===== src/rtl/bram_write_arbiter.sv =====
// Two-requester round-robin write arbiter for one BlockRam write port.
// Includes a clear engine that sweeps every element to ClearValue.
//
// Ports:
//   i_CLK, i_RST          clock, synchronous active-high reset
//   i_clear_start         request a full-memory clear
//   o_clear_busy          sweep in progress
//   o_clear_done          one-cycle pulse when the sweep completes
//   i_a_valid/o_a_ready   requester A handshake (ready is combinational)
//   i_a_addr/i_a_data     requester A write address / data
//   i_b_*/o_b_ready       requester B, same as A
//   o_write_en/addr/data  registered BlockRam write port
//   o_addr_err            one-cycle pulse: accepted write had addr >= NumElements
module bram_write_arbiter #(
   parameter int AddrBusSize = 9,
   parameter int NumElements = 512,
   parameter int ElementSize = 8,
   parameter logic [ElementSize-1:0] ClearValue = '0
) (
   input  logic                   i_CLK,
   input  logic                   i_RST,
   input  logic                   i_clear_start,
   output logic                   o_clear_busy,
   output logic                   o_clear_done,
   input  logic                   i_a_valid,
   output logic                   o_a_ready,
   input  logic [AddrBusSize-1:0] i_a_addr,
   input  logic [ElementSize-1:0] i_a_data,
   input  logic                   i_b_valid,
   output logic                   o_b_ready,
   input  logic [AddrBusSize-1:0] i_b_addr,
   input  logic [ElementSize-1:0] i_b_data,
   output logic                   o_write_en,
   output logic [AddrBusSize-1:0] o_write_addr,
   output logic [ElementSize-1:0] o_write_data,
   output logic                   o_addr_err
);

   typedef enum logic {
      ST_IDLE,
      ST_CLEAR
   } state_t;

   localparam logic [AddrBusSize-1:0] LastAddr =
      AddrBusSize'(NumElements - 1);
   // One extra bit so NumElements == 2**AddrBusSize is representable.
   localparam logic [AddrBusSize:0] Depth =
      (AddrBusSize + 1)'(NumElements);

   state_t                 state;
   logic                   last_grant_b;
   logic [AddrBusSize-1:0] clr_cnt;

   logic                   grant_a;
   logic                   open_win;
   logic                   xfer_a;
   logic                   xfer_b;
   logic [AddrBusSize-1:0] sel_addr;
   logic [ElementSize-1:0] sel_data;
   logic                   in_range;

   // Exactly one side is granted every cycle. A lone requester wins;
   // on a tie (both or neither valid) the side not served last wins.
   always_comb begin
      grant_a  = (i_a_valid ^ i_b_valid) ? i_a_valid : last_grant_b;
      open_win = (state == ST_IDLE) & ~i_clear_start & ~i_RST;
      o_a_ready = open_win & grant_a;
      o_b_ready = open_win & ~grant_a;
      xfer_a   = i_a_valid & o_a_ready;
      xfer_b   = i_b_valid & o_b_ready;
      sel_addr = xfer_a ? i_a_addr : i_b_addr;
      sel_data = xfer_a ? i_a_data : i_b_data;
      in_range = {1'b0, sel_addr} < Depth;
   end

   always_ff @(posedge i_CLK) begin
      if (i_RST) begin
         state        <= ST_IDLE;
         last_grant_b <= 1'b1;
         clr_cnt      <= '0;
         o_clear_busy <= 1'b0;
         o_clear_done <= 1'b0;
         o_write_en   <= 1'b0;
         o_write_addr <= '0;
         o_write_data <= '0;
         o_addr_err   <= 1'b0;
      end else begin
         o_write_en   <= 1'b0;
         o_addr_err   <= 1'b0;
         o_clear_done <= 1'b0;
         unique case (state)
            ST_IDLE: begin
               if (i_clear_start) begin
                  state        <= ST_CLEAR;
                  clr_cnt      <= '0;
                  o_clear_busy <= 1'b1;
                  o_write_en   <= 1'b1;
                  o_write_addr <= '0;
                  o_write_data <= ClearValue;
               end else if (xfer_a | xfer_b) begin
                  last_grant_b <= xfer_b;
                  if (in_range) begin
                     o_write_en   <= 1'b1;
                     o_write_addr <= sel_addr;
                     o_write_data <= sel_data;
                  end else begin
                     // Handshake completes but the write is dropped.
                     o_addr_err <= 1'b1;
                  end
               end
            end
            ST_CLEAR: begin
               // clr_cnt mirrors the address currently on the port;
               // stopping at LastAddr keeps it from ever wrapping.
               if (clr_cnt == LastAddr) begin
                  state        <= ST_IDLE;
                  clr_cnt      <= '0;
                  o_clear_busy <= 1'b0;
                  o_clear_done <= 1'b1;
               end else begin
                  clr_cnt      <= clr_cnt + 1'b1;
                  o_write_en   <= 1'b1;
                  o_write_addr <= clr_cnt + 1'b1;
                  o_write_data <= ClearValue;
               end
            end
         endcase
      end
   end

endmodule


===== config.mk =====
export PLATFORM = asap7
export DESIGN_NAME = bram_write_arbiter
export DESIGN_NICKNAME = d
export VERILOG_FILES = /design/src/rtl/bram_write_arbiter.sv
export SDC_FILE = /design/constraint.sdc
export NUM_CORES = 1
export LEC_CHECK = 0
export BUFFER_PORTS_ARGS = -buffer_cell BUFx4_ASAP7_75t_R
export CAP_MARGIN = 10
export CORE_MARGIN = 1
export CORE_UTILIZATION = 50
export CORNER = TC
export CTS_CLUSTER_DIAMETER = 5
export CTS_CLUSTER_SIZE = 28
export DETAILED_ROUTE_END_ITERATION = 6
export PLACE_DENSITY = 0.79
export SYNTH_ARGS = -nofsm -noshare
export SYNTH_HDL_FRONTEND = slang
export SYNTH_SLANG_ARGS = --single-unit

===== constraint.sdc =====
# times in ps, capacitances in fF
create_clock -name i_CLK -period 310 [get_ports i_CLK]
set_input_delay 31 -clock i_CLK [delete_from_list [all_inputs] [get_ports i_CLK]]
set_output_delay 31 -clock i_CLK [all_outputs]
set_load 5 [all_outputs]

==> results of run 1 <==
[worst max-delay path, cell delays in order, from the launching register on]
cell and delay, ps:
DFFHQNx1 72, INVx1 39, OR3x1 52, NOR2x1 16, BUFx4 30
[metal layers]
| metal | track usage (%) | vias to the layer above |
|---|---|---|
| M1 | - | 817 |
| M2 | 16.79 | 1025 |
| M3 | 14.90 | 140 |
| M4 | 3.448 | 32 |
| M5 | 2.853 | 0 |
| M6 | 0 | 0 |
| M7 | 0 | - |
[worst max-delay path by stage]
stage / depth (start not counted) / to / from / slack [ps]
6_report: 4 / o_a_ready / state / 19
5_1_grt: 4 / o_a_ready / state / 7
4_1_cts: 4 / o_a_ready / state / 18
3_5_place_dp: 5 / o_write_addr[8] / clr_cnt[1] / 33
3_3_place_gp: 5 / o_write_addr[8] / clr_cnt[1] / 37
2_1_floorplan: 7 / o_write_data[0] / clr_cnt[0] / 45
[area by class of cell]
type / instances / area, µm²
clock buffers: 8 / 0.6707
fillers: 277 / 16.23
inverters: 29 / 1.268
multi-input cells: 128 / 13.98
flip-flops and latches: 31 / 9.040
well taps: 52 / 1.516
tie cells: 1 / 0.04374
repair buffers: 69 / 6.911
[cell families (layout without fill, tap and decap cells)]
| group | after synthesis | in the layout | synth area share (%) |
|---|---|---|---|
| AO/OA/AOI/OAI | 57 | 57 | 26.44 |
| other | 1 | 1 | 0.1709 |
| adder cells (fa/ha/maj) | 1 | 1 | 0.5128 |
| XOR/XNOR | 4 | 4 | 2.564 |
| buffers and inverters | 41 | 106 | 9.858 |
| AND/OR/NAND/NOR | 66 | 66 | 25.13 |
| flip-flops | 31 | 31 | 35.33 |
[power groups by stage]
stage	Combinational (mW)	Clock (mW)	Sequential (mW)
global route	0.0696	0.0754	0.128
floorplan	0.0421	0	0.133
finish	0.0669	0.0710	0.128
detailed placement	0.0672	0	0.133
global placement	0.0669	0	0.133
CTS	0.0673	0.0717	0.128
[cells in the mapped netlist (2+ instances only)]
master	number	share of area, %
BUFx2	6	1.7
OR4x1	4	1.6
AND2x2	15	5.1
OAI22x1	2	1.1
OR3x1	7	2.4
OA211x2	4	1.8
OA21x2	10	4.0
NOR2x1	11	3.8
XOR2x2	3	1.9
AND3x1	2	0.68
AO21x1	17	5.8
NAND2x1	15	5.1
BUFx6f	5	2.8
NOR3x1	2	1.3
DFFHQNx1	31	35
AOI221x1	5	4.0
OA22x2	2	1.1
AO32x1	8	3.6
AOI211x1	3	2.1
INVx1	29	5.0
AOI21x1	5	2.3
AND5x1	3	1.4
[metrics by stage]
step                      std cells  util, %  hold WS, ps  total power [mW]  worst slack [ps]
after floorplan                 201        -        50.44            0.1750             45.41
after global placement          310    65.97        57.42            0.1997             37.47
after detailed placement        310    65.97        56.95            0.2000             33.34
after CTS                       318    67.32        20.47            0.2668             18.26
after global routing            318    67.32        20.09            0.2731             7.268
final                           318    67.32        22.30            0.2657             19.27
[state kept, by name, summed over array words and instances, names as in the netlist]
| register | flops |
|---|---|
| clr_cnt | 9 |
| last_grant_b | 1 |
| o_clear_busy | 1 |
| o_clear_done | 1 |
| o_write_addr | 9 |
| o_write_data | 8 |
| o_write_en | 1 |
| state | 1 |
==> flow_summary.ini, run 1 <==
[run_status]
status = finished, final reports clean

[power]
power_leakage_nw = 30.91
pwr-share-clk_pct = 26.7
swShare_pct = 28.66
power.switching_mw = 0.07616
comb_power_share_pct = 25.2
pwr_density_cell_mw_per_mm2 = 7947
internal_power_mw = 0.1895
ir_worst_vdd_v = 0.001700
p_seq_share_pct = 48.1

[sta]
min_period_over_period_pct = 93.78
setup_viol = 0
tightest_slew_ps = 78.90
slew_headroom_pct = 75.34
timing.final.hold_violations = 0
max_freq_ghz = 3.440
tns_ps = 0
finClkSkew_ps = 3.905
finalCriticalPeriod_ps = 290.7
rsz0062_at_grt = no
slew_viol_final = 0

[worst_setup_path]
critical_path_class = flip-flop to output pin
start_kind = flip-flop
crit_required_ps = 279
cp-end-kind = output pin
r2r_slack_ps = 29
cp.arrival_ps = 260
r2r-end = o_write_addr[8]
r2r_cells = 5
crit_fanout = 7
r2r-start = clr_cnt[1]

[placement]
dpl-instance-area_um2 = 32.76
io_buffers = 60
hpwl_um = 410.3
gp_congestion = 0.5055

[route]
routedWlPerCell_um = 1.619
drt_iter0_drc = 30
drc_errors = 0
dr_total_vias = 2014
wl_m3_um = 228
m2Wirelength_um = 200
drtAntennaViolNets = 0
drt-pass1-iter-count = 2
routed_wl_um = 515
vias_per_cell = 6.333
m4_length_um = 62
top_layer = M5

[min_path]
hp-class = input port to flip-flop
hold_end = clr_cnt[5]
min_from = i_clear_start
hold_depth = 3

[final_layout]
syn_to_final_growth_pct = 30.65
diodes = 0
layout-drive-gt1-share_pct = 44.36
layout_common_cells = 60 x BUFx4, 31 x DFFHQNx1, 29 x INVx1
layout_commonest_cell = BUFx4
design_area_um2 = 33.43
fin_nets = 304

[cts]
cts.sinks = 31
cts-root-buf = BUFx2
clkSlewWorstSetupHoldPaths_ps = 30
clk_path_buf_depth = 2
cts_setup_buffers = 0
hold_buffers = 0
numCtsBuffers = 5
htreeDepth = 2
insertion_delay_ps = 50
cts_tree = done
cts_resized = 0

[die]
coreArea_um2 = 49.66
std_cell_rows = 26
io_pins = 62
die_x_um = 9.153
die_area_um2 = 83.78
die_h_um = 9.153
floorplan.initialDensity_pct = 51.53

[synthesis]
yosys_register_bits = 31
syn_avg_cell_area_um2 = 0.1273
syn_inst = 201
yosysUniqueCellTypes = 34
synth_flop_cell = DFFHQNx1
syn_nets = 240
ys_warn_count = 1
synth_seq_area_share_pct = 35.33
syn_area_um2 = 25.59
async_reset_ff_share_pct = 0

[grt]
first_global_vias = 1961
grt_usage_pct = 7.797
gr-total-overflow = 0
grt_start_max_net_pins = 21
grt_pass1_wl_um = 862

[job]
drv_cap = 0
Power figures use the tool's default switching activity.
==> run 2, diff against run 1 <==
Settings changed: CORE_UTILIZATION 50 to 30, PLACE_DENSITY 0.79 to default.
==> flow_summary.ini, run 2 (synthesis gave the netlist of run 1 again) <==
[final_layout]
top_regs = clr_cnt x9, o_write_addr x9, o_write_data x8
layout-drive-gt1-share_pct = 45.19
syn_to_final_growth_pct = 33.73
layout_commonest_cell = BUFx4
diodes = 0
design_area_um2 = 34.22
fin_nets = 308
layout_common_cells = 60 x BUFx4, 31 x DFFHQNx1, 29 x INVx1
fillers = 441

[power]
pwr_density_cell_mw_per_mm2 = 7960
power_leakage_nw = 31.45
ir_worst_vdd_v = 0.001770

[worst_setup_path]
cp-end-kind = output pin
crit_fanout = 8
start_kind = flip-flop
cp.arrival_ps = 268
critical_path_class = flip-flop to output pin
crit_required_ps = 279

[grt]
first_global_vias = 1952
m2_usage_pct = 13.22
m3_usage_pct = 10.38
grt_pass1_wl_um = 913
gr-total-overflow = 0
grt_usage_pct = 5.706
busiest_layer = M2
m4_usage_pct = 2.292
grt_start_max_net_pins = 18

[sta]
tightest_slew_ps = 85.47
finClkSkew_ps = 4.145
max_freq_ghz = 3.340
min_period_over_period_pct = 96.57
setup_viol = 0
rsz0062_at_grt = no
fin_ws_ps = 10.62
slew_headroom_pct = 73.29
timing.final.hold_violations = 0
tns_ps = 0
finalCriticalPeriod_ps = 299.4
slew_viol_final = 0
holdWs_ps = 18.25

[cts]
numCtsBuffers = 5
htreeDepth = 2
clk_path_buf_depth = 2
cts_resized = 0
cts_tree = done
cts_setup_buffers = 0
hold_buffers = 0
cts.sinks = 31
cts-root-buf = BUFx2
clkSlewWorstSetupHoldPaths_ps = 29
insertion_delay_ps = 51

[placement]
hpwl_um = 446.1
io_buffers = 60
place_ws_ps = 32.20
gp_congestion = 0.5169
dpl-instance-area_um2 = 33.43

[route]
drt-pass1-iter-count = 4
routedWlPerCell_um = 1.690
routed_wl_um = 568
drt_iter0_drc = 34
drc_errors = 0
vias_per_cell = 5.839
dr_total_vias = 1962
drtAntennaViolNets = 0

[job]
drv_cap = 0

[die]
std_cell_rows = 33
die_x_um = 11.24
coreArea_um2 = 81.79
io_pins = 62
floorplan.initialDensity_pct = 31.28
die_h_um = 11.24
die_area_um2 = 126.2

[run_status]
status = finished, final reports clean

[min_path]
hp-class = input port to flip-flop
==> run 2: cell count changes in the layout (fill, tap and decap cells not counted) <==
cell	change
BUFx3	+3
BUFx10	+1
BUFx4f	-2
BUFx2	+2
==> run 2: layout make-up <==
| class | instances | area [µm²] | area share (%) |
|---|---|---|---|
| Tie cell | 1 | 0.04374 | 0.1278 |
| Timing Repair Buffer | 73 | 7.246 | 21.18 |
| Tap cell | 66 | 1.925 | 5.624 |
| Clock buffer | 8 | 0.7144 | 2.088 |
| Sequential cell | 31 | 9.040 | 26.42 |
| Inverter | 29 | 1.268 | 3.707 |
| Multi-Input combinational cell | 128 | 13.98 | 40.86 |
==> run 2: per-stage QoR <==
stage	cells	total power [mW]	utilization, %
3_5_place_dp	327	0.2017	40.87
4_1_cts	335	0.2741	41.75
6_report	336	0.2724	41.84
5_1_grt	336	0.2815	41.84
3_3_place_gp	327	0.2020	40.87
2_1_floorplan	201	0.1750	-
==> run 2: worst max-delay path: stages (launching register included) <==
cell	delay [ps]
DFFHQNx1	79
INVx1	20
BUFx3	29
OR3x1	43
NOR2x1	15
BUFx4	30
==> run 2: report_power, final <==
group	switching, mW	internal [mW]	leakage (nW)	total (mW)
registers	0.00351	0.124	6.90	0.128
clock network	0.0398	0.0361	0.784	0.0759
logic	0.0334	0.0351	23.8	0.0686
==> run 2: path summary, 6_finish.rpt <==
check / startpoint / endpoint / slack [ps] / cells past startpoint
worst min-delay path: i_RST / o_write_addr[8] / 18 / 3
worst max register to register: clr_cnt[2] / o_write_addr[1] / 27 / 6
worst min register to register: clr_cnt[8] / clr_cnt[8] / 56 / 1
worst max-delay path: state / o_a_ready / 11 / 5
==> run 2: layer usage <==
| layer | wire, µm | part of all wire [%] |
|---|---|---|
| M7 | 0 | 0 |
| M6 | 0 | 0 |
| M5 | 27 | 4.8 |
| M4 | 52 | 9.2 |
| M3 | 242 | 43 |
| M2 | 245 | 43 |
==> run 3, diff against run 2 <==
Settings changed: CTS_BUF_LIST from default to BUFx4_ASAP7_75t_R, HOLD_SLACK_MARGIN from default to 10.0, MAX_ROUTING_LAYER from default to M5.
==> flow_summary.ini, run 3 (synthesis gave the netlist of run 1 again) <==
[final_layout]
fin_nets = 309
diodes = 0
fillers = 421
top_regs = clr_cnt x9, o_write_addr x9, o_write_data x8
syn_to_final_growth_pct = 34.07
layout_commonest_cell = BUFx4
multi_input_area_um2 = 13.98
layout-drive-gt1-share_pct = 45.76
regArea_um2 = 9.054
layout_common_cells = 65 x BUFx4, 30 x DFFHQNx1, 29 x INVx1

[die]
io_pins = 62
coreArea_um2 = 81.79
floorplan.initialDensity_pct = 31.28
die_area_um2 = 126.2
std_cell_rows = 33
die_x_um = 11.24
die_h_um = 11.24

[sta]
holdWs_ps = 14.06
finClkSkew_ps = 3.327
rsz0062_at_grt = no
setup_viol = 0
slew_headroom_pct = 73.81
timing.final.hold_violations = 0
tns_ps = 0
slew_viol_final = 0
min_period_over_period_pct = 94.74
tightest_slew_ps = 83.81
max_freq_ghz = 3.405
finalCriticalPeriod_ps = 293.7

[cts]
cts_tree = done
cts.sinks = 31
insertion_delay_ps = 54
htreeDepth = 2
numCtsBuffers = 5
cts-root-buf = BUFx4
clkSlewWorstSetupHoldPaths_ps = 21
clk_path_buf_depth = 2
cts_setup_buffers = 0

[grt]
grt_pass1_wl_um = 918
grt_start_max_net_pins = 18
gr-total-overflow = 0
first_global_vias = 1906
grt_usage_pct = 7.359

[route]
routed_wl_um = 568
dr_total_vias = 1972
drt_iter0_drc = 35
drc_errors = 0
routedWlPerCell_um = 1.685
drt-pass1-iter-count = 2
drtAntennaViolNets = 0
vias_per_cell = 5.852

[power]
pwr-share-clk_pct = 27.4
internal_power_mw = 0.1922
pwr_density_cell_mw_per_mm2 = 7919
power.switching_mw = 0.07940
ir_worst_vdd_v = 0.001623
swShare_pct = 29.23
p_seq_share_pct = 47.3
power_leakage_nw = 31.64
comb_power_share_pct = 25.4

[placement]
gp_congestion = 0.5326
io_buffers = 60
hpwl_um = 443.9

[worst_setup_path]
path_cells = INVx1 > BUFx3 > OR3x1 > NOR2x1 > BUFx4
worst_path_max_delay_cell = DFFHQNx2
cp.arrival_ps = 263
crit_fanout = 8
cp-end-kind = output pin
critical_path_class = flip-flop to output pin
max_stage_delay_ps = 77
crit_required_ps = 279
start_kind = flip-flop
r2r-start = clr_cnt[2]
crit_start = state

[min_path]
min_from = i_RST
hp-class = input port to flip-flop

[job]
drv_cap = 0

[run_status]
status = finished, final reports clean
run 3: area by class of cell:
cell class	instances	share of cell area, %
repair buffers	74	21.38
inverters	29	3.697
tie cells	1	0.1275
clock buffers	5	1.487
well taps	66	5.610
clock inverters	3	0.5525
multi-input cells	128	40.76
flip-flops and latches	31	26.39
run 3: through the flow:
stage / std cells / cell area (µm²) / utilization, % / setup slack, ps / total power [mW]
6_report: 337 / 34.31 / 41.94 / 16.30 / 0.2717
4_1_cts: 337 / 34.29 / 41.93 / 8.920 / 0.2737
2_1_floorplan: 201 / 25.59 / - / 45.41 / 0.1750
5_1_grt: 337 / 34.31 / 41.94 / 6.280 / 0.2805
3_5_place_dp: 328 / 33.52 / 40.98 / 30.86 / 0.2021
3_3_place_gp: 328 / 33.52 / 40.98 / 33.56 / 0.2023
run 3: repair_timing:
| item | CTS | global route |
|---|---|---|
| hold endpoints to repair | 3 | 0 |
| endpoints found under the setup margin | 0 | 1 |
| gates resized for setup | 0 | 1 |
| hold buffers | 1 | 0 |
run 3: critical path, delay by kind of cell (launching register included):
kind / cells / cell delay [ps]
flops: 1 / 77
buf+inv: 3 / 80
simple gates: 2 / 49
run 3: worst paths after layout:
kind | slack (ps) | to | cells past startpoint
max | 16 | o_a_ready | 5
max reg2reg | 31 | o_write_addr[2] | 6
min reg2reg | 57 | clr_cnt[8] | 1
min | 14 | state | 3
run 3: layer usage:
layer / vias up / GRT usage, % / share of wire [%] / routed length, µm
M7: - / - / 0 / 0
M1: 827 / - / - / -
M5: 0 / 1.810 / 4.2 / 24
M4: 31 / 2.324 / 9.9 / 56
M6: 0 / - / 0 / 0
M2: 1020 / 13.49 / 43 / 246
M3: 94 / 10.15 / 42 / 240
run 3: power groups by stage:
stage / Clock (mW) / Sequential [mW] / Combinational (mW)
2_1_floorplan: 0 / 0.133 / 0.0421
3_3_place_gp: 0 / 0.133 / 0.0692
3_5_place_dp: 0 / 0.133 / 0.0691
4_1_cts: 0.0758 / 0.128 / 0.0696
5_1_grt: 0.0797 / 0.129 / 0.0722
6_report: 0.0744 / 0.128 / 0.0689
